This design was run with modified .lib files in place of the original ASAP7 PDK's. Gate delays, capacitances and power were changed (see the excerpt below), so these are not the results of the original ASAP7. The PDK's .lef, .gds and wire RC files are unchanged.

===== src/rtl/pipe_control.sv =====
// Main-control pipeline for ID/EX/MEM/WB: decodes the opcode in ID and carries EX/MEM/WB control bundles down the pipe.
// Latency: o_ex, o_mem and o_wb follow ID by 1, 2 and 3 cycles; o_jump, o_stall and o_illegal are combinational.
// Backpressure: a load-use hazard stalls PC and IF/ID for one cycle and puts a bubble into EX; i_enable low freezes every stage.
module pipe_control #(
  parameter int DATA_WIDTH = 32,
  parameter int SIZEOP     = 6,
  parameter int REG_ADDR   = 5
) (
  input  logic                  i_clock,
  input  logic                  i_reset,
  input  logic [DATA_WIDTH-1:0] i_instruccion,
  input  logic                  i_valid,
  input  logic                  i_enable,
  input  logic                  i_flush,
  output logic [3:0]            o_ex,
  output logic [2:0]            o_mem,
  output logic [1:0]            o_wb,
  output logic                  o_jump,
  output logic                  o_stall,
  output logic                  o_illegal
);

  localparam int OP_LSB = DATA_WIDTH - SIZEOP;
  localparam int RS_LSB = OP_LSB - REG_ADDR;
  localparam int RT_LSB = RS_LSB - REG_ADDR;

  localparam logic [SIZEOP-1:0] OP_R    = SIZEOP'(6'b000000);
  localparam logic [SIZEOP-1:0] OP_LW   = SIZEOP'(6'b100011);
  localparam logic [SIZEOP-1:0] OP_SW   = SIZEOP'(6'b101011);
  localparam logic [SIZEOP-1:0] OP_BEQ  = SIZEOP'(6'b000100);
  localparam logic [SIZEOP-1:0] OP_ADDI = SIZEOP'(6'b001000);
  localparam logic [SIZEOP-1:0] OP_J    = SIZEOP'(6'b000010);

  // ex = {RegDst, ALUSrc, ALUOp[1:0]}, mem = {MemRead, MemWrite, Branch}, wb = {RegWrite, MemtoReg}
  typedef struct packed {
    logic [3:0] ex;
    logic [2:0] mem;
    logic [1:0] wb;
  } ctrl_t;

  typedef struct packed {
    ctrl_t               ctrl;
    logic [REG_ADDR-1:0] rt;
    logic                vld;
  } idex_t;

  typedef struct packed {
    logic [2:0] mem;
    logic [1:0] wb;
    logic       vld;
  } exmem_t;

  typedef struct packed {
    logic [1:0] wb;
    logic       vld;
  } memwb_t;

  logic [SIZEOP-1:0]   id_op;
  logic [REG_ADDR-1:0] id_rs;
  logic [REG_ADDR-1:0] id_rt;
  logic                unused_imm;

  assign id_op      = i_instruccion[DATA_WIDTH-1:OP_LSB];
  assign id_rs      = i_instruccion[OP_LSB-1:RS_LSB];
  assign id_rt      = i_instruccion[RS_LSB-1:RT_LSB];
  assign unused_imm = ^i_instruccion[RT_LSB-1:0];

  ctrl_t id_ctrl;
  logic  id_known;
  logic  id_is_j;
  logic  id_uses_rt;

  always_comb begin
    id_ctrl    = '0;
    id_known   = 1'b1;
    id_is_j    = 1'b0;
    id_uses_rt = 1'b0;
    case (id_op)
      OP_R: begin
        id_ctrl    = {4'b1010, 3'b000, 2'b11};
        id_uses_rt = 1'b1;
      end
      OP_LW:   id_ctrl = {4'b0100, 3'b100, 2'b10};
      OP_SW: begin
        id_ctrl    = {4'b0100, 3'b010, 2'b00};
        id_uses_rt = 1'b1;
      end
      OP_BEQ: begin
        id_ctrl    = {4'b0001, 3'b001, 2'b00};
        id_uses_rt = 1'b1;
      end
      OP_ADDI: id_ctrl = {4'b0111, 3'b000, 2'b11};
      OP_J:    id_is_j = 1'b1;
      default: id_known = 1'b0;
    endcase
  end

  idex_t  idex_q,  idex_d;
  exmem_t exmem_q, exmem_d;
  memwb_t memwb_q, memwb_d;

  // ADDI and LW only read rs, so rt is compared only for R_TYPE, SW and BEQ
  logic load_use;
  assign load_use = idex_q.vld && idex_q.ctrl.mem[2] && (idex_q.rt != '0) &&
                    ((idex_q.rt == id_rs) || (id_uses_rt && (idex_q.rt == id_rt))) &&
                    i_valid;

  assign o_stall   = load_use && !i_flush;
  assign o_jump    = i_valid && id_is_j;
  assign o_illegal = i_valid && !id_known;

  always_comb begin
    idex_d  = idex_q;
    exmem_d = exmem_q;
    memwb_d = memwb_q;
    if (i_enable) begin
      memwb_d = '{wb: exmem_q.wb, vld: exmem_q.vld};
      if (i_flush) begin
        idex_d  = '0;
        exmem_d = '0;
      end else begin
        exmem_d = '{mem: idex_q.ctrl.mem, wb: idex_q.ctrl.wb, vld: idex_q.vld};
        if (load_use || !i_valid) begin
          idex_d = '0;
        end else begin
          idex_d = '{ctrl: id_ctrl, rt: id_rt, vld: 1'b1};
        end
      end
    end
  end

  always_ff @(posedge i_clock or negedge i_reset) begin
    if (!i_reset) begin
      idex_q  <= '0;
      exmem_q <= '0;
      memwb_q <= '0;
    end else begin
      idex_q  <= idex_d;
      exmem_q <= exmem_d;
      memwb_q <= memwb_d;
    end
  end

  assign o_ex  = idex_q.vld  ? idex_q.ctrl.ex : 4'b0000;
  assign o_mem = exmem_q.vld ? exmem_q.mem    : 3'b000;
  assign o_wb  = memwb_q.vld ? memwb_q.wb     : 2'b00;

endmodule


===== config.mk =====
export PLATFORM = asap7
export DESIGN_NAME = pipe_control
export DESIGN_NICKNAME = d
export VERILOG_FILES = /design/src/rtl/pipe_control.sv
export SDC_FILE = /design/constraint.sdc
export NUM_CORES = 1
export LEC_CHECK = 0
export ABC_AREA = 1
export BC_NLDM_LIB_FILES = /design/modified/asap7sc7p5t_AO_RVT_FF_nldm_211120.lib /design/modified/asap7sc7p5t_INVBUF_RVT_FF_nldm_220122.lib /design/modified/asap7sc7p5t_OA_RVT_FF_nldm_211120.lib /design/modified/asap7sc7p5t_SIMPLE_RVT_FF_nldm_211120.lib /design/modified/asap7sc7p5t_SEQ_RVT_FF_nldm_220123.lib
export BUFFER_PORTS_ARGS = -buffer_cell BUFx3_ASAP7_75t_R
export CAP_MARGIN = 0
export CORE_ASPECT_RATIO = 1.2
export CORE_MARGIN = 2.5
export CORE_UTILIZATION = 28
export CORNER = BC
export DETAILED_ROUTE_END_ITERATION = 8
export GPL_ROUTABILITY_DRIVEN = 0
export SLEW_MARGIN = 0
export SYNTH_ARGS = -nofsm -noshare
export SYNTH_HDL_FRONTEND = slang
export SYNTH_SLANG_ARGS = --single-unit

===== constraint.sdc =====
# times in ps, capacitances in fF
create_clock -name i_clock -period 335 [get_ports i_clock]
set_input_delay 33.5 -clock i_clock [delete_from_list [all_inputs] [get_ports i_clock]]
set_output_delay 33.5 -clock i_clock [all_outputs]
set_load 2 [all_outputs]

===== asap7_excerpts/config.mk =====
# Some lines of asap7/config.mk
# A value set with ?= is a default, which the design's own settings replace.
export DONT_USE_CELLS          = *x1p*_ASAP7* *xp*_ASAP7*
export DONT_USE_CELLS          += SDF* ICG*
export IO_PLACER_H             ?= M4
export IO_PLACER_V             ?= M5
export MIN_ROUTING_LAYER       ?= M2
export MIN_CLK_ROUTING_LAYER   ?= M4
export MAX_ROUTING_LAYER       ?= M7

===== asap7_excerpts/tech.lef =====
# Some lines of asap7/lef/asap7_tech_1x_201209.lef
LAYER M2
  TYPE ROUTING ;
  DIRECTION HORIZONTAL ;
  WIDTH 0.018 ;
  PITCH 0.045 0.036 ;
END M2
LAYER M3
  TYPE ROUTING ;
  DIRECTION VERTICAL ;
  PITCH 0.036 ;
  WIDTH 0.018 ;
END M3
LAYER M4
  TYPE ROUTING ;
  DIRECTION HORIZONTAL ;
  PITCH 0.048 ;
  WIDTH 0.024 ;
END M4
LAYER M5
  TYPE ROUTING ;
  DIRECTION VERTICAL ;
  PITCH 0.048 ;
  WIDTH 0.024 ;
END M5
LAYER M6
  TYPE ROUTING ;
  DIRECTION HORIZONTAL ;
  PITCH 0.064 ;
  WIDTH 0.032 ;
END M6
LAYER M7
  TYPE ROUTING ;
  DIRECTION VERTICAL ;
  PITCH 0.064 ;
  WIDTH 0.032 ;
  TYPE ROUTING ;
  DIRECTION VERTICAL ;
END M7
# Some lines of asap7/lef/asap7sc7p5t_28_R_1x_220121a.lef
SITE asap7sc7p5t
  CLASS CORE ;
  SIZE 0.054 BY 0.270 ;
END asap7sc7p5t

===== asap7_excerpts/setRC.tcl =====
# Some lines of asap7/setRC.tcl
# Resistance in kohm and capacitance in fF, per um of wire. Final timing uses extracted values instead.
set_layer_rc -layer M2 -resistance 4.62311E-02 -capacitance 1.84542E-01
set_layer_rc -layer M3 -resistance 3.63251E-02 -capacitance 1.53955E-01
set_layer_rc -layer M4 -resistance 2.03083E-02 -capacitance 1.89434E-01
set_layer_rc -layer M5 -resistance 1.93005E-02 -capacitance 1.71593E-01
set_layer_rc -layer M6 -resistance 1.18619E-02 -capacitance 1.76146E-01
set_layer_rc -layer M7 -resistance 1.25311E-02 -capacitance 1.47030E-01
set_wire_rc -signal -resistance 3.23151E-02 -capacitance 1.73323E-01
set_wire_rc -clock -resistance 5.13971E-02 -capacitance 1.44549E-01

===== asap7_excerpts/modified/cells.lib =====
/* modified .lib: these are not the original PDK's values */
/* Excerpt of the modified library that the flow read. It holds, for a selection of cell families,
   the type with the most instances after synthesis of the first run. It also covers part of the
   worst setup path after synthesis of the first run. Delay tables are given for some arcs of that
   path, cut to the rows and columns near its slews and loads. Where several tables fit an arc's
   edges, the slowest sets its delay; tables that set no delay on this path are left out. Further
   tables are examples, with their first few index points only. All files have the units and
   conditions of the first. Other cells, attributes and tables are omitted. */
/* /design/modified/asap7sc7p5t_AO_RVT_FF_nldm_211120.lib (modified) */
library (asap7sc7p5t_AO_RVT_FF_nldm_211120) {
  delay_model : table_lookup;
  capacitive_load_unit (1,ff);
  leakage_power_unit : "1pW";
  time_unit : "1ps";
  voltage_unit : "1V";
  nom_voltage : 0.77;
  lu_table_template (delay_template_7x7_x1) {
    variable_1 : input_net_transition;
    variable_2 : total_output_net_capacitance;
  }
  cell (AOI21x1_ASAP7_75t_R) {
    area : 0.11664;
    leakage_power () {
      value : 86.4481;
    }
    pin (Y) {
      direction : output;
      function : "(!A1 * !B) + (!A2 * !B)";
      max_capacitance : 23.04;
      timing () {
        related_pin : "B";
        timing_sense : negative_unate;
        timing_type : combinational;
        when : "(A1 * !A2)";
        cell_rise (delay_template_7x7_x1) {
          index_1 ("10, 20");
          index_2 ("1.44, 2.88");
          values ( \
            "9.42784, 12.6411", \
            "11.915, 15.3783" \
          );
        }
      }
    }
    pin (A1) {
      direction : input;
      capacitance : 1.06622;
      rise_capacitance : 1.05202;
      fall_capacitance : 1.06622;
    }
    pin (A2) {
      direction : input;
      capacitance : 0.937202;
      rise_capacitance : 0.936402;
      fall_capacitance : 0.937202;
    }
    pin (B) {
      direction : input;
      capacitance : 1.06779;
      rise_capacitance : 1.06779;
      fall_capacitance : 1.06565;
    }
  }
}
/* /design/modified/asap7sc7p5t_INVBUF_RVT_FF_nldm_220122.lib (modified) */
library (asap7sc7p5t_INVBUF_RVT_FF_nldm_211120) {
  lu_table_template (delay_template_7x7_x1) {
    variable_1 : input_net_transition;
    variable_2 : total_output_net_capacitance;
  }
  cell (BUFx12f_ASAP7_75t_R) {
    area : 0.26244;
    pin (Y) {
      direction : output;
      function : "A";
      max_capacitance : 368.64;
      timing () {
        related_pin : "A";
        timing_sense : positive_unate;
        timing_type : combinational;
        cell_fall (delay_template_7x7_x1) {
          index_1 ("5, 10, 20");
          index_2 ("11.52, 23.04");
          values ( \
            "12.0391, 14.5456", \
            "13.4186, 15.9441", \
            "16.0187, 18.5592" \
          );
        }
      }
    }
    pin (A) {
      direction : input;
      capacitance : 2.23751;
      rise_capacitance : 2.23751;
      fall_capacitance : 2.23334;
    }
  }
  cell (BUFx2_ASAP7_75t_R) {
    area : 0.0729;
    leakage_power () {
      value : 56.5361;
    }
    pin (Y) {
      direction : output;
      function : "A";
      max_capacitance : 92.16;
    }
    pin (A) {
      direction : input;
      capacitance : 0.496256;
      rise_capacitance : 0.496256;
      fall_capacitance : 0.495967;
    }
  }
  cell (INVx1_ASAP7_75t_R) {
    area : 0.04374;
    leakage_power () {
      value : 35.2255;
    }
    pin (Y) {
      direction : output;
      function : "!A";
      max_capacitance : 46.08;
      timing () {
        related_pin : "A";
        timing_sense : negative_unate;
        timing_type : combinational;
        cell_rise (delay_template_7x7_x1) {
          index_1 ("5, 10");
          index_2 ("0.72, 1.44");
          values ( \
            "2.83143, 3.90805", \
            "3.63719, 4.82483" \
          );
        }
      }
    }
    pin (A) {
      direction : input;
      capacitance : 0.587996;
      rise_capacitance : 0.587963;
      fall_capacitance : 0.587996;
    }
  }
}
/* /design/modified/asap7sc7p5t_OA_RVT_FF_nldm_211120.lib (modified) */
library (asap7sc7p5t_OA_RVT_FF_nldm_211120) {
  lu_table_template (delay_template_7x7_x1) {
    variable_1 : input_net_transition;
    variable_2 : total_output_net_capacitance;
  }
  cell (OAI21x1_ASAP7_75t_R) {
    area : 0.11664;
    leakage_power () {
      value : 108.058;
    }
    pin (Y) {
      direction : output;
      function : "(!A1 * !A2) + (!B)";
      max_capacitance : 46.08;
      timing () {
        related_pin : "A1";
        timing_sense : negative_unate;
        timing_type : combinational;
        cell_rise (delay_template_7x7_x1) {
          index_1 ("5, 10, 20");
          index_2 ("0.72, 1.44");
          values ( \
            "7.70034, 9.63544", \
            "9.22082, 11.1256", \
            "11.7583, 14.1142" \
          );
        }
      }
    }
    pin (A1) {
      direction : input;
      capacitance : 1.11529;
      rise_capacitance : 1.11529;
      fall_capacitance : 1.10243;
    }
    pin (A2) {
      direction : input;
      capacitance : 0.971028;
      rise_capacitance : 0.969849;
      fall_capacitance : 0.971028;
    }
    pin (B) {
      direction : input;
      capacitance : 1.241;
      rise_capacitance : 1.24044;
      fall_capacitance : 1.241;
    }
  }
}
/* /design/modified/asap7sc7p5t_SIMPLE_RVT_FF_nldm_211120.lib (modified) */
library (asap7sc7p5t_SIMPLE_RVT_FF_nldm_250407) {
  lu_table_template (delay_template_7x7) {
    variable_1 : input_net_transition;
    variable_2 : total_output_net_capacitance;
  }
  power_lut_template (power_template_7x7) {
    variable_1 : input_transition_time;
    variable_2 : total_output_net_capacitance;
  }
  cell (AND2x2_ASAP7_75t_R) {
    area : 0.08748;
    cell_leakage_power : 99.6146;
    leakage_power () {
      value : 99.6146;
    }
    pin (Y) {
      direction : output;
      function : "(A * B)";
      max_capacitance : 92.16;
      timing () {
        related_pin : "A";
        timing_sense : positive_unate;
        timing_type : combinational;
        cell_rise (delay_template_7x7) {
          index_1 ("5, 10");
          index_2 ("1.44, 2.88, 5.76");
          values ( \
            "13.3404, 15.6247, 19.5651", \
            "14.2309, 16.513, 20.4482" \
          );
        }
      }
    }
    pin (A) {
      direction : input;
      capacitance : 0.41849;
      rise_capacitance : 0.41849;
      fall_capacitance : 0.410135;
    }
    pin (B) {
      direction : input;
      capacitance : 0.426988;
      rise_capacitance : 0.426343;
      fall_capacitance : 0.426988;
    }
  }
  cell (NAND2x1_ASAP7_75t_R) {
    area : 0.08748;
    cell_leakage_power : 92.739;
    leakage_power () {
      value : 92.739;
    }
    pin (Y) {
      direction : output;
      function : "(!A) + (!B)";
      max_capacitance : 46.08;
      internal_power () {
        related_pin : "B";
        rise_power (power_template_7x7) {
          index_1 ("5, 10");
          index_2 ("0.72, 1.44, 2.88");
          values ( \
            "0.258992, 0.283162, 0.305277", \
            "0.236216, 0.257186, 0.281577" \
          );
        }
      }
    }
    pin (A) {
      direction : input;
      capacitance : 1.04661;
      rise_capacitance : 1.04661;
      fall_capacitance : 1.01395;
    }
    pin (B) {
      direction : input;
      capacitance : 1.04813;
      rise_capacitance : 1.04657;
      fall_capacitance : 1.04813;
    }
  }
  cell (NAND2x2_ASAP7_75t_R) {
    area : 0.1458;
    pin (Y) {
      direction : output;
      function : "(!A) + (!B)";
      max_capacitance : 92.16;
      timing () {
        related_pin : "A";
        timing_sense : negative_unate;
        timing_type : combinational;
        cell_fall (delay_template_7x7) {
          index_1 ("10, 20");
          index_2 ("5.76, 11.52, 23.04");
          values ( \
            "6.80772, 10.3964, 17.5255", \
            "7.8815, 11.6079, 18.7618" \
          );
        }
      }
    }
    pin (A) {
      direction : input;
      capacitance : 2.03612;
      rise_capacitance : 2.03612;
      fall_capacitance : 1.9751;
    }
    pin (B) {
      direction : input;
      capacitance : 2.15511;
      rise_capacitance : 2.15141;
      fall_capacitance : 2.15511;
    }
  }
  cell (NOR2x1_ASAP7_75t_R) {
    area : 0.08748;
    cell_leakage_power : 41.7443;
    leakage_power () {
      value : 41.7443;
    }
    pin (Y) {
      direction : output;
      function : "(!A * !B)";
      max_capacitance : 46.08;
      timing () {
        related_pin : "B";
        timing_sense : negative_unate;
        timing_type : combinational;
        cell_rise (delay_template_7x7) {
          index_1 ("5, 10");
          index_2 ("0.72, 1.44, 2.88");
          values ( \
            "3.52409, 4.68187, 6.91486", \
            "4.33694, 5.56376, 7.81496" \
          );
        }
      }
      internal_power () {
        related_pin : "B";
        rise_power (power_template_7x7) {
          index_1 ("5, 10, 20");
          index_2 ("0.72, 1.44");
          values ( \
            "0.536155, 0.548545", \
            "0.522379, 0.532654", \
            "0.519944, 0.525158" \
          );
        }
      }
    }
    pin (A) {
      direction : input;
      capacitance : 1.01318;
      rise_capacitance : 0.979058;
      fall_capacitance : 1.01318;
    }
    pin (B) {
      direction : input;
      capacitance : 1.0269;
      rise_capacitance : 1.0269;
      fall_capacitance : 1.02507;
    }
  }
  cell (OR3x1_ASAP7_75t_R) {
    area : 0.08748;
    cell_leakage_power : 76.447;
    leakage_power () {
      value : 76.447;
    }
    pin (Y) {
      direction : output;
      function : "(A) + (B) + (C)";
      max_capacitance : 46.08;
      timing () {
        related_pin : "C";
        timing_sense : positive_unate;
        timing_type : combinational;
        cell_fall (delay_template_7x7) {
          index_1 ("5, 10, 20");
          index_2 ("0.72, 1.44");
          values ( \
            "19.7481, 22.3152", \
            "20.6325, 23.1986", \
            "22.3352, 24.8895" \
          );
        }
      }
    }
    pin (A) {
      direction : input;
      capacitance : 0.732138;
      rise_capacitance : 0.732138;
      fall_capacitance : 0.730763;
    }
    pin (B) {
      direction : input;
      capacitance : 0.686769;
      rise_capacitance : 0.673635;
      fall_capacitance : 0.686769;
    }
    pin (C) {
      direction : input;
      capacitance : 0.72382;
      rise_capacitance : 0.709143;
      fall_capacitance : 0.72382;
    }
  }
  cell (TIEHIx1_ASAP7_75t_R) {
    area : 0.04374;
    cell_leakage_power : 0.67458;
    leakage_power () {
      value : 0.67458;
    }
    pin (H) {
      direction : output;
      function : "1";
    }
  }
  cell (XOR2x2_ASAP7_75t_R) {
    area : 0.16038;
    cell_leakage_power : 195.573;
    leakage_power () {
      value : 195.573;
    }
    pin (Y) {
      direction : output;
      function : "(A * !B) + (!A * B)";
      max_capacitance : 92.16;
      timing () {
        related_pin : "A";
        timing_sense : non_unate;
        timing_type : combinational;
        cell_rise (delay_template_7x7) {
          index_1 ("5, 10, 20");
          index_2 ("1.44, 2.88, 5.76");
          values ( \
            "14.0825, 15.6586, 18.3416", \
            "14.9771, 16.5557, 19.2381", \
            "16.5328, 18.1127, 20.7968" \
          );
        }
      }
    }
    pin (A) {
      direction : input;
      capacitance : 0.946035;
      rise_capacitance : 0.872783;
      fall_capacitance : 0.946035;
    }
    pin (B) {
      direction : input;
      capacitance : 1.02765;
      rise_capacitance : 1.02765;
      fall_capacitance : 1.02144;
    }
  }
}
/* /design/modified/asap7sc7p5t_SEQ_RVT_FF_nldm_220123.lib (modified) */
library (asap7sc7p5t_SEQ_RVT_FF_nldm_220123) {
  lu_table_template (delay_template_7x7) {
    variable_1 : input_net_transition;
    variable_2 : total_output_net_capacitance;
  }
  power_lut_template (passive_power_template_7x1) {
    variable_1 : input_transition_time;
  }
  cell (DFFASRHQNx1_ASAP7_75t_R) {
    area : 0.37908;
    leakage_power () {
      value : 209.738;
    }
    pin (QN) {
      direction : output;
      function : "IQN";
      max_capacitance : 46.08;
      timing () {
        related_pin : "CLK";
        timing_sense : non_unate;
        timing_type : rising_edge;
        cell_fall (delay_template_7x7) {
          index_1 ("5, 10, 20");
          index_2 ("0.72, 1.44, 2.88");
          values ( \
            "25.2005, 27.9041, 32.2621", \
            "26.2577, 28.9648, 33.3232", \
            "28.1912, 30.894, 35.2584" \
          );
        }
      }
    }
    pin (CLK) {
      direction : input;
      capacitance : 0.442774;
      rise_capacitance : 0.442774;
      fall_capacitance : 0.442603;
      internal_power () {
        when : "(!D * !RESETN * !SETN * !QN)";
        rise_power (passive_power_template_7x1) {
          index_1 ("5, 10");
          values ( \
            "0.244185, 0.240652" \
          );
        }
      }
    }
    pin (D) {
      direction : input;
      capacitance : 0.548618;
      rise_capacitance : 0.548618;
      fall_capacitance : 0.54605;
    }
    pin (RESETN) {
      direction : input;
      capacitance : 0.70656;
      rise_capacitance : 0.70656;
      fall_capacitance : 0.704267;
    }
    pin (SETN) {
      direction : input;
      capacitance : 1.02472;
      rise_capacitance : 1.02266;
      fall_capacitance : 1.02472;
    }
    ff (IQN,IQNN) {
      clear : "!SETN";
      clocked_on : "CLK";
      next_state : "!D";
      preset : "!RESETN";
    }
  }
}

Results with the modified .lib:
# [Word level (Yosys, flattened, before mapping)]
# Index checks and enable logic that the tools add are counted.
[totals] ff_bits=24 in_bits=37 out_inout_bits=12
[classes] n_eq_ne=7 n_mux=10 n_reduce_logical=17
[op_table] operator="9-bit one-hot mux with 5 select lines" n=1
[op_table] operator="15-bit 2-to-1 mux" n=2
[op_table] operator="6-bit == test, second input constant" n=2
[op_table] operator="5-bit == test" n=2
[op_table] operator="1-bit logical AND" n=8
[op_table] operator="6-bit by 2-bit == test with 1-bit output, second input constant" n=1
[op_table] operator="6-bit by 3-bit == test with 1-bit output, second input constant" n=1
[op_table] operator="6-bit by 4-bit == test with 1-bit output, second input constant" n=1
[op_table] operator="6-bit logical NOT" n=1
[op_table] operator="6-bit 2-to-1 mux" n=1
[op_table] operator="6-bit OR reduction" n=1
[op_table] operator="5-bit nonzero test" n=1
[op_table] operator="4-bit 2-to-1 mux" n=1
[op_table] operator="1-bit logical NOT" n=3
[op_table] operator="1-bit 2-to-1 mux" n=3
[op_table] operator="3-bit 2-to-1 mux" n=1
[op_table] operator="3-bit OR reduction" n=1
[op_table] operator="1-bit logical OR" n=2
[op_table] operator="2-bit 2-to-1 mux" n=1

# [Logic depth before layout (Yosys ltp)]
# Gate-level depths: netlist of the first run.
[depth] depth_word=10 mapped_depth=11 mapped_depth_nobuf=10

# [Least setup slack after synthesis of the first run]
# OpenSTA, ideal clock, no wires.
[synth_path] kind="register to output" from="register idex_q[0] (netlist bit)" to="output port o_stall" arrival_ps=102.7 slack_ps=198.8 path_stages_with_launch=7 path_buffers=2 path_cell_list="DFFASRHQNx1 > BUFx6f > OR3x1 > AOI21x1 > NAND2x2 > BUFx12f > NOR2x1"
[synth_between] elab_chain_cells=5
[synth_rtl] element="from (decl)" line="98" text="idex_t idex_q, idex_d;"
[synth_rtl] element="from (signal assigned)" line="138" text="idex_q <= idex_d;"
[synth_rtl] element="1-bit logical AND (3 in a row)" line="104" text="assign load_use = idex_q.vld && idex_q.ctrl.mem[2] && (idex_q.rt != '0) &&"
[synth_rtl] element="1-bit logical AND" line="105" text="((idex_q.rt == id_rs) || (id_uses_rt && (idex_q.rt == id_rt))) &&"
[synth_rtl] element="1-bit logical AND" line="108" text="assign o_stall = load_use && !i_flush;"
[synth_rtl] element="to (decl)" line="19" text="output logic o_stall,"
# Every way passes these cells.

# [Final worst setup path of the first run]
# Ends and elaborated chain as after synthesis.

# [Cells and area after synthesis of the first run, for the excerpt's cell types]
[synth_cells_by_type] cell_type="NOR2x1" n=35 total_area_um2=3.062
[synth_cells_by_type] cell_type="INVx1" n=27 total_area_um2=1.181
[synth_cells_by_type] cell_type="DFFASRHQNx1" n=23 total_area_um2=8.719
[synth_cells_by_type] cell_type="NAND2x1" n=22 total_area_um2=1.925
[synth_cells_by_type] cell_type="XOR2x2" n=7 total_area_um2=1.123
[synth_cells_by_type] cell_type="OR3x1" n=6 total_area_um2=0.525
[synth_cells_by_type] cell_type="OAI21x1" n=5 total_area_um2=0.583
[synth_cells_by_type] cell_type="AOI21x1" n=4 total_area_um2=0.467
[synth_cells_by_type] cell_type="BUFx2" n=4 total_area_um2=0.292
[synth_cells_by_type] cell_type="AND2x2" n=3 total_area_um2=0.262
[synth_cells_by_type] cell_type="BUFx12f" n=2 total_area_um2=0.525
[synth_cells_by_type] cell_type="NAND2x2" n=1 total_area_um2=0.146
[synth_cells_by_type] cell_type="TIEHIx1" n=1 total_area_um2=0.044
[synth_cells_by_type] cell_type="other types (9)" n=33 total_area_um2=4.666
[synth_cells_by_type] cell_type="total" n=173 total_area_um2=23.518

# [Slew, load and delay along the worst setup path after synthesis of the first run]
# OpenSTA, ideal clock, no wires.
[synth_launch] kind="register to output" launch_clk_at_ps=0.0
[synth_path_arcs] cell_type="DFFASRHQNx1" arc="CLK to QN" edge_in_out="rise to fall" in_slew_ps=0.0 load_fF=1.14 arc_delay_ps=25.7
[synth_path_arcs] cell_type="BUFx6f" arc="A to Y" edge_in_out="fall to fall" in_slew_ps=11.8 load_fF=6.85 arc_delay_ps=13.8
[synth_path_arcs] cell_type="OR3x1" arc="C to Y" edge_in_out="fall to fall" in_slew_ps=8.0 load_fF=1.07 arc_delay_ps=21.5
[synth_path_arcs] cell_type="AOI21x1" arc="B to Y" edge_in_out="fall to rise" in_slew_ps=10.3 load_fF=2.04 arc_delay_ps=10.8
[synth_path_arcs] cell_type="NAND2x2" arc="A to Y" edge_in_out="rise to fall" in_slew_ps=15.6 load_fF=9.12 arc_delay_ps=9.5
[synth_path_arcs] cell_type="BUFx12f" arc="A to Y" edge_in_out="fall to fall" in_slew_ps=14.7 load_fF=13.10 arc_delay_ps=15.0
[synth_path_arcs] cell_type="NOR2x1" arc="B to Y" edge_in_out="fall to rise" in_slew_ps=8.8 load_fF=2.00 arc_delay_ps=6.2
[synth_capture] arrival_ps=102.7 required_time_ps=301.5 slack_ps=198.8

Results with the modified .lib:
==> out/metrics.cfg, run 1 <==
[timing]
setup_viol = 0
final_max_slew_viol_count = 0
hold_viol = 0
fin_skew_ps = 2.12
relSlewSlack_pct = 62.0
fin_ws_ps = 147
fin_crit_sh_pct = 56.2
finalSetupTns_ps = 0
rsz0062_at_grt = no
worst_slew_pin_slew_ps = 122
fmax_mhz = 5310
fin_crit_ps = 188

[power_and_ir_drop]
vdd_ir_drop_max_v = 0.00172
power.total_mw = 0.162
p_sw_share_pct = 35.0
internal_power_mw = 0.105
p_leak_nw = 14.2
pwr-share-seq_pct = 32.5
combPwrFrac_pct = 27.2
cellPowerDensity_nw_per_um2 = 5640
power_frac_clock_pct = 40.3
switching_power_mw = 0.0569

[worst_setup_path]
worstPathMaxFanout = 15
critPathTopFamily = simple AND/OR/NAND/NOR gates
reg2regPathDepth = 8
startpoint_type = flop
required_ps = 302
cp_slowest_stage_delay_ps = 46
arrival_ps = 155
reg2reg_to = idex_q[13]
reg2reg_slack_ps = 212
cp_num_buf_inv = 1
path_class = reg -> out
reg2reg_from = idex_q[5]
cp-end-kind = output pin
worstPathCellList = OR3x1 -> AOI21x1 -> NAND2x2 -> NOR2x1 -> BUFx3
cp_slowest_cell = DFFASRHQNx1

[synth]
ys_warn_count = 1
ys_seq_elements = 23
ys_seq_area_share_pct = 37.1
netlist_area_sq_um = 23.5
synthCells = 173
avgSynthCellArea_sq_um = 0.136
synth_cell_type_count = 22

[detailed_routing]
wirelength_m2_um = 176
wl_m4_um = 51
antenna_left = 0
dr_wl_m3_um = 186
vias = 1453
drt_first_pass_iters = 4
avgViaCountPerCell = 4.93
wirelength_um = 436
drc = 0
post_drt_wl_per_cell_um = 1.48
drtIter0Drc = 37

[worst_hold_path]
hold_path_class = in -> async

[global_routing]
grtUsageTotal_pct = 2.72
grt_pass1_vias = 1395
grt_max_degree = 26
grt_overflow = 0
grt_pass1_wl_um = 704

[clock_tree]
postCtsSetupBuffers = 0
cts.path.max_buffers = 2
h-tree-depth = 1
cts.sinks = 23
root_buffer = BUFx2
cts_resized = 0
clk_pin_slew_ps = 23
ctsHoldBuffers = 0
cts_tree = done
cts_made_buffers = 3
clk_latency_ps = 30

[flow_run]
maxCapViolCount = 0

[layout]
num-nets-final = 261
layout_common_cells = 35 x NOR2x1, 32 x BUFx3, 27 x INVx1, 23 x DFFASRHQNx1, 23 x TIEHIx1
drive_above_1_share_pct = 22.4
fill_cells = 413
antenna_cells = 0
final_common_cell = NOR2x1
synthToLayoutAreaGrowth_pct = 22.4

[floorplanning]
start_util_pct = 29.1
rows = 36
dieHeight_um = 15.0
die_area_sq_um = 201
coreArea_sq_um = 80.8
ioPinCount = 49
die-width_um = 13.4

[placement]
hpwlAfterDp_um = 348
place_ws_ps = 176
io_buffers = 32

[run_status]
outcome = complete, no violations

[power by group through the flow]
stage	Clock [mW]	Sequential, mW	Combinational [mW]
after global routing	0.0698	0.0532	0.0465
final	0.0654	0.0527	0.0442
after detailed placement	0	0.0543	0.0446
after CTS	0.0672	0.0528	0.0447
after global placement	0	0.0543	0.0444
after floorplan	0	0.0528	0.0339
[cell type report]
| cell class | instances | area (sq um) | share of cell area [%] |
|---|---|---|---|
| Clock buffer | 4 | 0.452 | 1.57 |
| Inverter | 27 | 1.18 | 4.10 |
| Multi-Input combinational cell | 114 | 12.5 | 43.5 |
| Sequential cell | 23 | 8.72 | 30.3 |
| Tap cell | 72 | 2.10 | 7.29 |
| Tie cell | 23 | 1.01 | 3.50 |
| Timing Repair Buffer | 32 | 2.80 | 9.73 |
[metal layers]
| metal | track usage (%) | vias up | part of all wire (%) |
|---|---|---|---|
| M1 | - | 606 | - |
| M2 | 5.86 | 785 | 40 |
| M3 | 4.66 | 51 | 43 |
| M4 | 1.47 | 11 | 12 |
| M5 | 1.46 | 0 | 5.0 |
| M6 | 0 | 0 | 0 |
| M7 | 0 | - | 0 |
[worst max-delay path by stage]
stage	endpoint	startpoint	slack [ps]	cells after the start
2_1_floorplan	o_stall	idex_q[0]	199	6
3_3_place_gp	o_stall	i_instruccion[30]	176	9
3_5_place_dp	o_stall	i_instruccion[30]	176	9
4_1_cts	o_stall	idex_q[0]	146	5
5_1_grt	o_stall	idex_q[0]	140	5
6_report	o_stall	idex_q[0]	147	5
[worst register-to-register path, delay by kind of cell (launching register included)]
| family | cells | stage delay [ps] |
|---|---|---|
| xor gates and xnor gates | 1 | 16 |
| DFF | 1 | 40 |
| and+or+nand+nor | 7 | 60 |
[registers in the layout, indices dropped and copies added (netlist names)]
| register | cells |
|---|---|
| exmem_q | 6 |
| idex_q | 14 |
| memwb_q | 3 |
[metrics by stage]
stage / instance area, sq um / utilization [%] / std cells / hold slack, ps
CTS: 28.8 / 35.6 / 295 / 8.85
global placement: 28.3 / 35.0 / 291 / 26.7
finish: 28.8 / 35.6 / 295 / 8.65
detailed placement: 28.3 / 35.0 / 291 / 26.9
global route: 28.8 / 35.6 / 295 / 7.23
floorplan: 24.5 / - / 195 / 21.8
[cells in the mapped netlist]
master	n	area, sq um
BUFx3	1	0.0875
NOR3x1	1	0.160
XOR2x2	7	1.12
AND4x1	2	0.204
AO21x1	2	0.175
NOR2x1	35	3.06
BUFx6f	1	0.146
AOI21x1	4	0.467
AO22x1	2	0.262
DFFASRHQNx1	23	8.72
OAI21x1	5	0.583
NAND3x1	18	2.89
OR3x1	6	0.525
AND3x1	3	0.262
NAND2x2	1	0.146
BUFx2	4	0.292
AND2x2	3	0.262
INVx1	27	1.18
TIEHIx1	1	0.0437
NAND2x1	22	1.92
BUFx12f	2	0.525
XNOR2x2	3	0.481
[cell families (layout without fill, tap and decap cells)]
group / after synthesis / after routing / synth area share (%)
AND/OR/NAND/NOR: 91 / 91 / 40.1
buffers and inverters: 35 / 63 / 9.49
XOR/XNOR: 10 / 10 / 6.82
flip-flops: 23 / 23 / 37.1
AO/OA/AOI/OAI: 13 / 13 / 6.32
other: 1 / 23 / 0.186
Note: power is estimated with default switching activity, not from simulation.
==> inputs of run 2 (changes only) <==
==> constraint.sdc (replaced) <==
# times in ps, capacitances in fF
create_clock -name i_clock -period 170 [get_ports i_clock]
set_input_delay 17 -clock i_clock [delete_from_list [all_inputs] [get_ports i_clock]]
set_output_delay 17 -clock i_clock [all_outputs]
set_load 2 [all_outputs]
Results with the modified .lib:
==> run 2 against run 1 <==
Combinational power grew 120%. Sequential cell count is the same. Largest power group is now sequential cells. Register-to-register slack lost 180 ps.
==> out/metrics.cfg, run 2 (same netlist as run 1, synthesis figures left out) <==
[run_status]
outcome = complete, no violations  ; unchanged

[floorplanning]
start_util_pct = 29.1  ; unchanged
rows = 36  ; unchanged
die-width_um = 13.4  ; unchanged
coreArea_sq_um = 80.8  ; unchanged
dieHeight_um = 15.0  ; unchanged
ioPinCount = 49  ; unchanged
die_area_sq_um = 201  ; unchanged

[global_routing]
grtUsageTotal_pct = 2.73  ; was 2.72%
grt_pass1_vias = 1453  ; was 1395
grt_max_degree = 24  ; was 26
grt_pass1_wl_um = 715  ; was 704 um
grt_overflow = 0  ; unchanged

[layout]
largestRegisters = idex_q (14), exmem_q (6), memwb_q (3)  ; unchanged
fill_cells = 422  ; was 413
synthToLayoutAreaGrowth_pct = 25.4  ; was 22.4%
num-nets-final = 272  ; was 261
layout_common_cells = 36 x BUFx3, 35 x NOR2x1, 27 x INVx1, 23 x DFFASRHQNx1, 23 x TIEHIx1  ; was 35 x NOR2x1, 32 x BUFx3, 27 x INVx1, 23 x DFFASRHQNx1, 23 x TIEHIx1
layout.cells.non_filler = 306  ; was 295
largest_register = idex_q  ; unchanged
multi_input_area_sq_um = 12.5  ; unchanged
drive_above_1_share_pct = 26.1  ; was 22.4%
antenna_cells = 0  ; unchanged
regArea_sq_um = 8.72  ; unchanged
largest_register_ffs = 14  ; unchanged
final_common_cell = BUFx3  ; was NOR2x1

[detailed_routing]
post_drt_wl_per_cell_um = 1.43  ; was 1.48 um
antenna_left = 0  ; unchanged
drt_first_pass_iters = 4  ; unchanged
drc = 0  ; unchanged
vias = 1499  ; was 1453
wirelength_um = 438  ; was 436 um
drtIter0Drc = 39  ; was 37
avgViaCountPerCell = 4.90  ; was 4.93

[worst_setup_path]
reg2reg_from = idex_q[5]  ; unchanged
arrival_ps = 145  ; was 155 ps
required_ps = 153  ; was 302 ps
reg2reg_slack_ps = 33  ; was 212 ps
reg2regPathDepth = 9  ; was 8
worstPathMaxFanout = 11  ; was 15
path_class = reg -> out  ; unchanged
cp-end-kind = output pin  ; unchanged
reg2reg_to = idex_q[9]  ; was idex_q[13]
startpoint_type = flop  ; unchanged

[placement]
io_buffers = 32  ; unchanged
place_ws_ps = 37.5  ; was 176 ps
hpwlAfterDp_um = 358  ; was 348 um
place_inst = 295  ; was 291

[timing]
fin_ws_ps = 8.00  ; was 147 ps
fin_crit_ps = 162
relSlewSlack_pct = 86.2  ; was 62.0%
worst_slew_pin_slew_ps = 44.3  ; was 122 ps
hold_viol = 0  ; unchanged
fmax_mhz = 6170
final_max_slew_viol_count = 0  ; unchanged
fin_skew_ps = 3.18  ; was 2.12 ps
setup_viol = 0  ; unchanged
finalSetupTns_ps = 0  ; unchanged
rsz0062_at_grt = no  ; unchanged
fin_crit_sh_pct = 95.3

[power_and_ir_drop]
power.total_mw = 0.289  ; was 0.162 mW
vdd_ir_drop_max_v = 0.00260  ; was 0.00172 V
p_leak_nw = 14.6  ; was 14.2 nW
cellPowerDensity_nw_per_um2 = 9800  ; was 5640 nW/um^2

[worst_hold_path]
hold_path_class = in -> async  ; unchanged

[clock_tree]
cts_made_buffers = 3  ; unchanged
clk_pin_slew_ps = 23  ; about the same
cts_tree = done  ; unchanged
h-tree-depth = 1  ; unchanged
clk_latency_ps = 30  ; about the same
cts.path.max_buffers = 2  ; unchanged
root_buffer = BUFx2  ; unchanged
cts.sinks = 23  ; unchanged

[flow_run]
maxCapViolCount = 0  ; unchanged

run 2: cell count changes in the layout (fill, tap and decap cells not counted), sizes merged:
cell,delta
BUF,+11
run 2: repair_timing:
item / in CTS / in global routing
setup buffers: 0 / 0
hold buffers: 7 / 0
resized for setup: 0 / 0
endpoints found under the hold margin: 31 / 0
run 2: layout make-up:
cell class                 count  share of cell area (%)
clock buffer                   4                   0.989
sequential                    23                    29.6
tie                           23                    3.41
inverter                      27                    4.01
tap                           72                    7.12
timing repair buffer          43                    12.4
multi-input combinational    114                    42.5
run 2: where the power goes:
group	internal, mW	switching (mW)	total, mW
Clock	0.0351	0.0566	0.0917
Sequential	0.0940	0.00807	0.102
Combinational	0.0481	0.0471	0.0952
Total	0.177	0.112	0.289
run 2: per-stage QoR:
stage / area [sq um] / util (%) / hold WS (ps)
2_1_floorplan: 24.5 / - / 5.34
3_3_place_gp: 28.7 / 35.5 / 25.9
3_5_place_dp: 28.7 / 35.5 / 25.3
4_1_cts: 29.5 / 36.5 / 2.31
5_1_grt: 29.5 / 36.5 / 1.60
6_report: 29.5 / 36.5 / 1.68
run 2: worst max path at each step:
stage / startpoint / slack [ps] / to
CTS: idex_q[5] / 9 / o_stall
floorplan: idex_q[0] / 50 / o_stall
global route: idex_q[5] / 2 / o_stall
finish: idex_q[5] / 8 / o_stall
detailed placement: idex_q[5] / 37 / idex_q[11]
global placement: idex_q[5] / 37 / idex_q[14]
run 2: routing by layer:
| layer | wire [um] | track usage, % | vias to the layer above | share of wire, % |
|---|---|---|---|---|
| M1 | - | - | 628 | - |
| M7 | 0 | 0 | - | 0 |
| M2 | 172 | 5.97 | 783 | 39 |
| M3 | 185 | 4.61 | 75 | 42 |
| M5 | 29 | 1.61 | 0 | 6.6 |
| M6 | 0 | 0 | 0 | 0 |
| M4 | 51 | 1.30 | 13 | 12 |
run 2: worst max-delay path, stage by stage, from the launching register on:
cell         delay (ps)
DFFASRHQNx1          40
XOR2x2               15
NAND3x1               7
NOR2x1                5
NAND2x1               6
NAND2x1               5
NAND2x2              16
NOR2x1                6
BUFx3                12
==> inputs of run 3 (changes only) <==
==> constraint.sdc (replaced) <==
# times in ps, capacitances in fF
create_clock -name i_clock -period 170 [get_ports i_clock]
set_input_delay 17 -clock i_clock [delete_from_list [all_inputs] [get_ports i_clock]]
set_output_delay 17 -clock i_clock [all_outputs]
set_load 5 [all_outputs]
Results with the modified .lib:
==> run 3 against run 2 <==
The flow now finishes with violations (hold timing). Critical path type unchanged. Count of clock-buffer cells in the layout did not move. Register-to-register slack about the same. Clock skew down 0.53 ps. Hold slack got worse by 1.7 ps.
==> out/metrics.cfg, run 3 (same netlist as run 1, synthesis figures left out) <==
[layout]
layout.cells.non_filler = 306  ; unchanged
final_util_pct = 36.5  ; unchanged
drive_above_1_share_pct = 26.1  ; unchanged
final_common_cell = BUFx3  ; unchanged
largest_register_ffs = 14  ; unchanged
num-nets-final = 272  ; unchanged
synthToLayoutAreaGrowth_pct = 25.4  ; unchanged
largest_register = idex_q  ; unchanged
antenna_cells = 0  ; unchanged
fin_area_sq_um = 29.5  ; unchanged
layout_common_cells = 36 x BUFx3, 35 x NOR2x1, 27 x INVx1, 23 x DFFASRHQNx1, 23 x TIEHIx1  ; unchanged
fill_cells = 415  ; was 422
largestRegisters = idex_q (14), exmem_q (6), memwb_q (3)  ; unchanged

[placement]
place_area_sq_um = 28.7  ; unchanged
place_ws_ps = 38.0  ; was 37.5 ps
io_buffers = 32  ; unchanged
hpwlAfterDp_um = 354  ; was 358 um
place_inst = 295  ; unchanged

[power_and_ir_drop]
p_leak_nw = 14.6  ; unchanged
vdd_ir_drop_max_v = 0.00287  ; was 0.00260 V
cellPowerDensity_nw_per_um2 = 9840  ; was 9800 nW/um^2
combPwrFrac_pct = 33.3  ; was 32.9%
switching_power_mw = 0.113  ; was 0.112 mW
internal_power_mw = 0.177  ; about the same
power.total_mw = 0.290  ; was 0.289 mW
pwr-share-seq_pct = 35.2  ; was 35.3%
power_frac_clock_pct = 31.5  ; was 31.7%
p_sw_share_pct = 38.9  ; was 38.7%

[detailed_routing]
avgViaCountPerCell = 4.85  ; was 4.90
antenna_left = 0  ; unchanged
drc = 0  ; unchanged
drtIter0Drc = 50  ; was 39
drt_first_pass_iters = 4  ; unchanged
post_drt_wl_per_cell_um = 1.42  ; was 1.43 um
wirelength_um = 433  ; was 438 um
vias = 1485  ; was 1499

[run_status]
outcome = finished with violations  ; was complete, no violations
failed_checks = hold timing

[global_routing]
grt_overflow = 0  ; unchanged
grtUsageTotal_pct = 2.73  ; about the same
grt_pass1_vias = 1431  ; was 1453
use_m3_pct = 4.49  ; was 4.61%
grt_pass1_wl_um = 717  ; was 715 um
use_m4_pct = 1.41  ; was 1.30%
busiest_layer = M2  ; unchanged
grt_max_degree = 24  ; unchanged
m2_usage_pct = 6.06  ; was 5.97%

[timing]
fin_ws_ps = 6.95  ; was 8.00 ps
hold_ws_ps = -0.0448  ; was 1.68 ps
worst_slew_pin_slew_ps = 47.0  ; was 44.3 ps
fmax_mhz = 6130  ; was 6170 MHz
setup_viol = 0  ; unchanged
fin_crit_ps = 163  ; was 162 ps
finalSetupTns_ps = 0  ; unchanged
rsz0062_at_grt = no  ; unchanged
fin_crit_sh_pct = 95.9  ; was 95.3%
fin_skew_ps = 2.65  ; was 3.18 ps
hold_viol = 1  ; was 0
final_max_slew_viol_count = 0  ; unchanged
relSlewSlack_pct = 85.3  ; was 86.2%

[clock_tree]
cts_made_buffers = 3  ; unchanged
h-tree-depth = 1  ; unchanged
postCtsSetupBuffers = 0  ; unchanged
root_buffer = BUFx2  ; unchanged
clk_pin_slew_ps = 23  ; about the same
clk_latency_ps = 30  ; about the same
cts.sinks = 23  ; unchanged
cts_tree = done  ; unchanged
cts.path.max_buffers = 2  ; unchanged

[floorplanning]
ioPinCount = 49  ; unchanged
dieHeight_um = 15.0  ; unchanged
coreArea_sq_um = 80.8  ; unchanged
die_area_sq_um = 201  ; unchanged
rows = 36  ; unchanged
die-width_um = 13.4  ; unchanged
start_util_pct = 29.1  ; unchanged

[flow_run]
maxCapViolCount = 0  ; unchanged

[worst_hold_path]
hold_path_class = in -> async  ; unchanged

[worst_setup_path]
path_class = reg -> out  ; unchanged
startpoint_type = flop  ; unchanged
required_ps = 153  ; about the same
cp-end-kind = output pin  ; unchanged
arrival_ps = 146  ; was 145 ps
worstPathMaxFanout = 10  ; was 11

==> run 3: cell counts in the layout (fill, tap and decap cells not counted) <==
No cell type changed its count.
==> run 3: layout make-up <==
| class | count | area, sq um | area share, % |
|---|---|---|---|
| Tie cell | 23 | 1.01 | 3.41 |
| Multi-Input combinational cell | 114 | 12.5 | 42.5 |
| Clock buffer | 4 | 0.292 | 0.989 |
| Tap cell | 72 | 2.10 | 7.12 |
| Inverter | 27 | 1.18 | 4.01 |
| Sequential cell | 23 | 8.72 | 29.6 |
| Timing Repair Buffer | 43 | 3.66 | 12.4 |
==> run 3: power groups by stage <==
stage / logic, mW / clock network [mW] / registers [mW]
6_report: 0.0968 / 0.0913 / 0.102
5_1_grt: 0.102 / 0.0978 / 0.103
4_1_cts: 0.0976 / 0.0918 / 0.102
3_5_place_dp: 0.0936 / 0 / 0.105
3_3_place_gp: 0.0933 / 0 / 0.105
2_1_floorplan: 0.0684 / 0 / 0.104
==> run 3: per-layer routing <==
layer	vias up	routed length (um)
M2	776	173
M1	628	-
M6	0	0
M7	-	0
M3	67	188
M4	14	48
M5	0	22
==> run 3: worst paths after layout <==
| path | startpoint | to | slack, ps | cells after the start |
|---|---|---|---|---|
| setup / recovery | idex_q[5] | o_stall | 7 | 8 |
| hold / removal | i_reset | memwb_q[2] | -0.04 | 2 |
| setup reg to reg | idex_q[5] | idex_q[9] | 33 | 9 |
| hold reg to reg | exmem_q[1] | exmem_q[1] | 27 | 1 |
| max in group asynchronous | i_reset | idex_q[11] | 155 | 2 |
| min in group i_clock | i_flush | exmem_q[0] | 5 | 3 |
==> run 3: worst max-delay path, cell delays in order, from the launching register on <==
cell,delay (ps)
DFFASRHQNx1,40
XOR2x2,15
NAND3x1,7
NOR2x1,5
NAND2x1,6
NAND2x1,5
NAND2x2,15
NOR2x1,6
BUFx3,14
==> run 3: repair_timing <==
item                                   CTS  global route
gates resized for setup                  0             0
hold buffers                             7             0
endpoints found under the hold margin   31             0
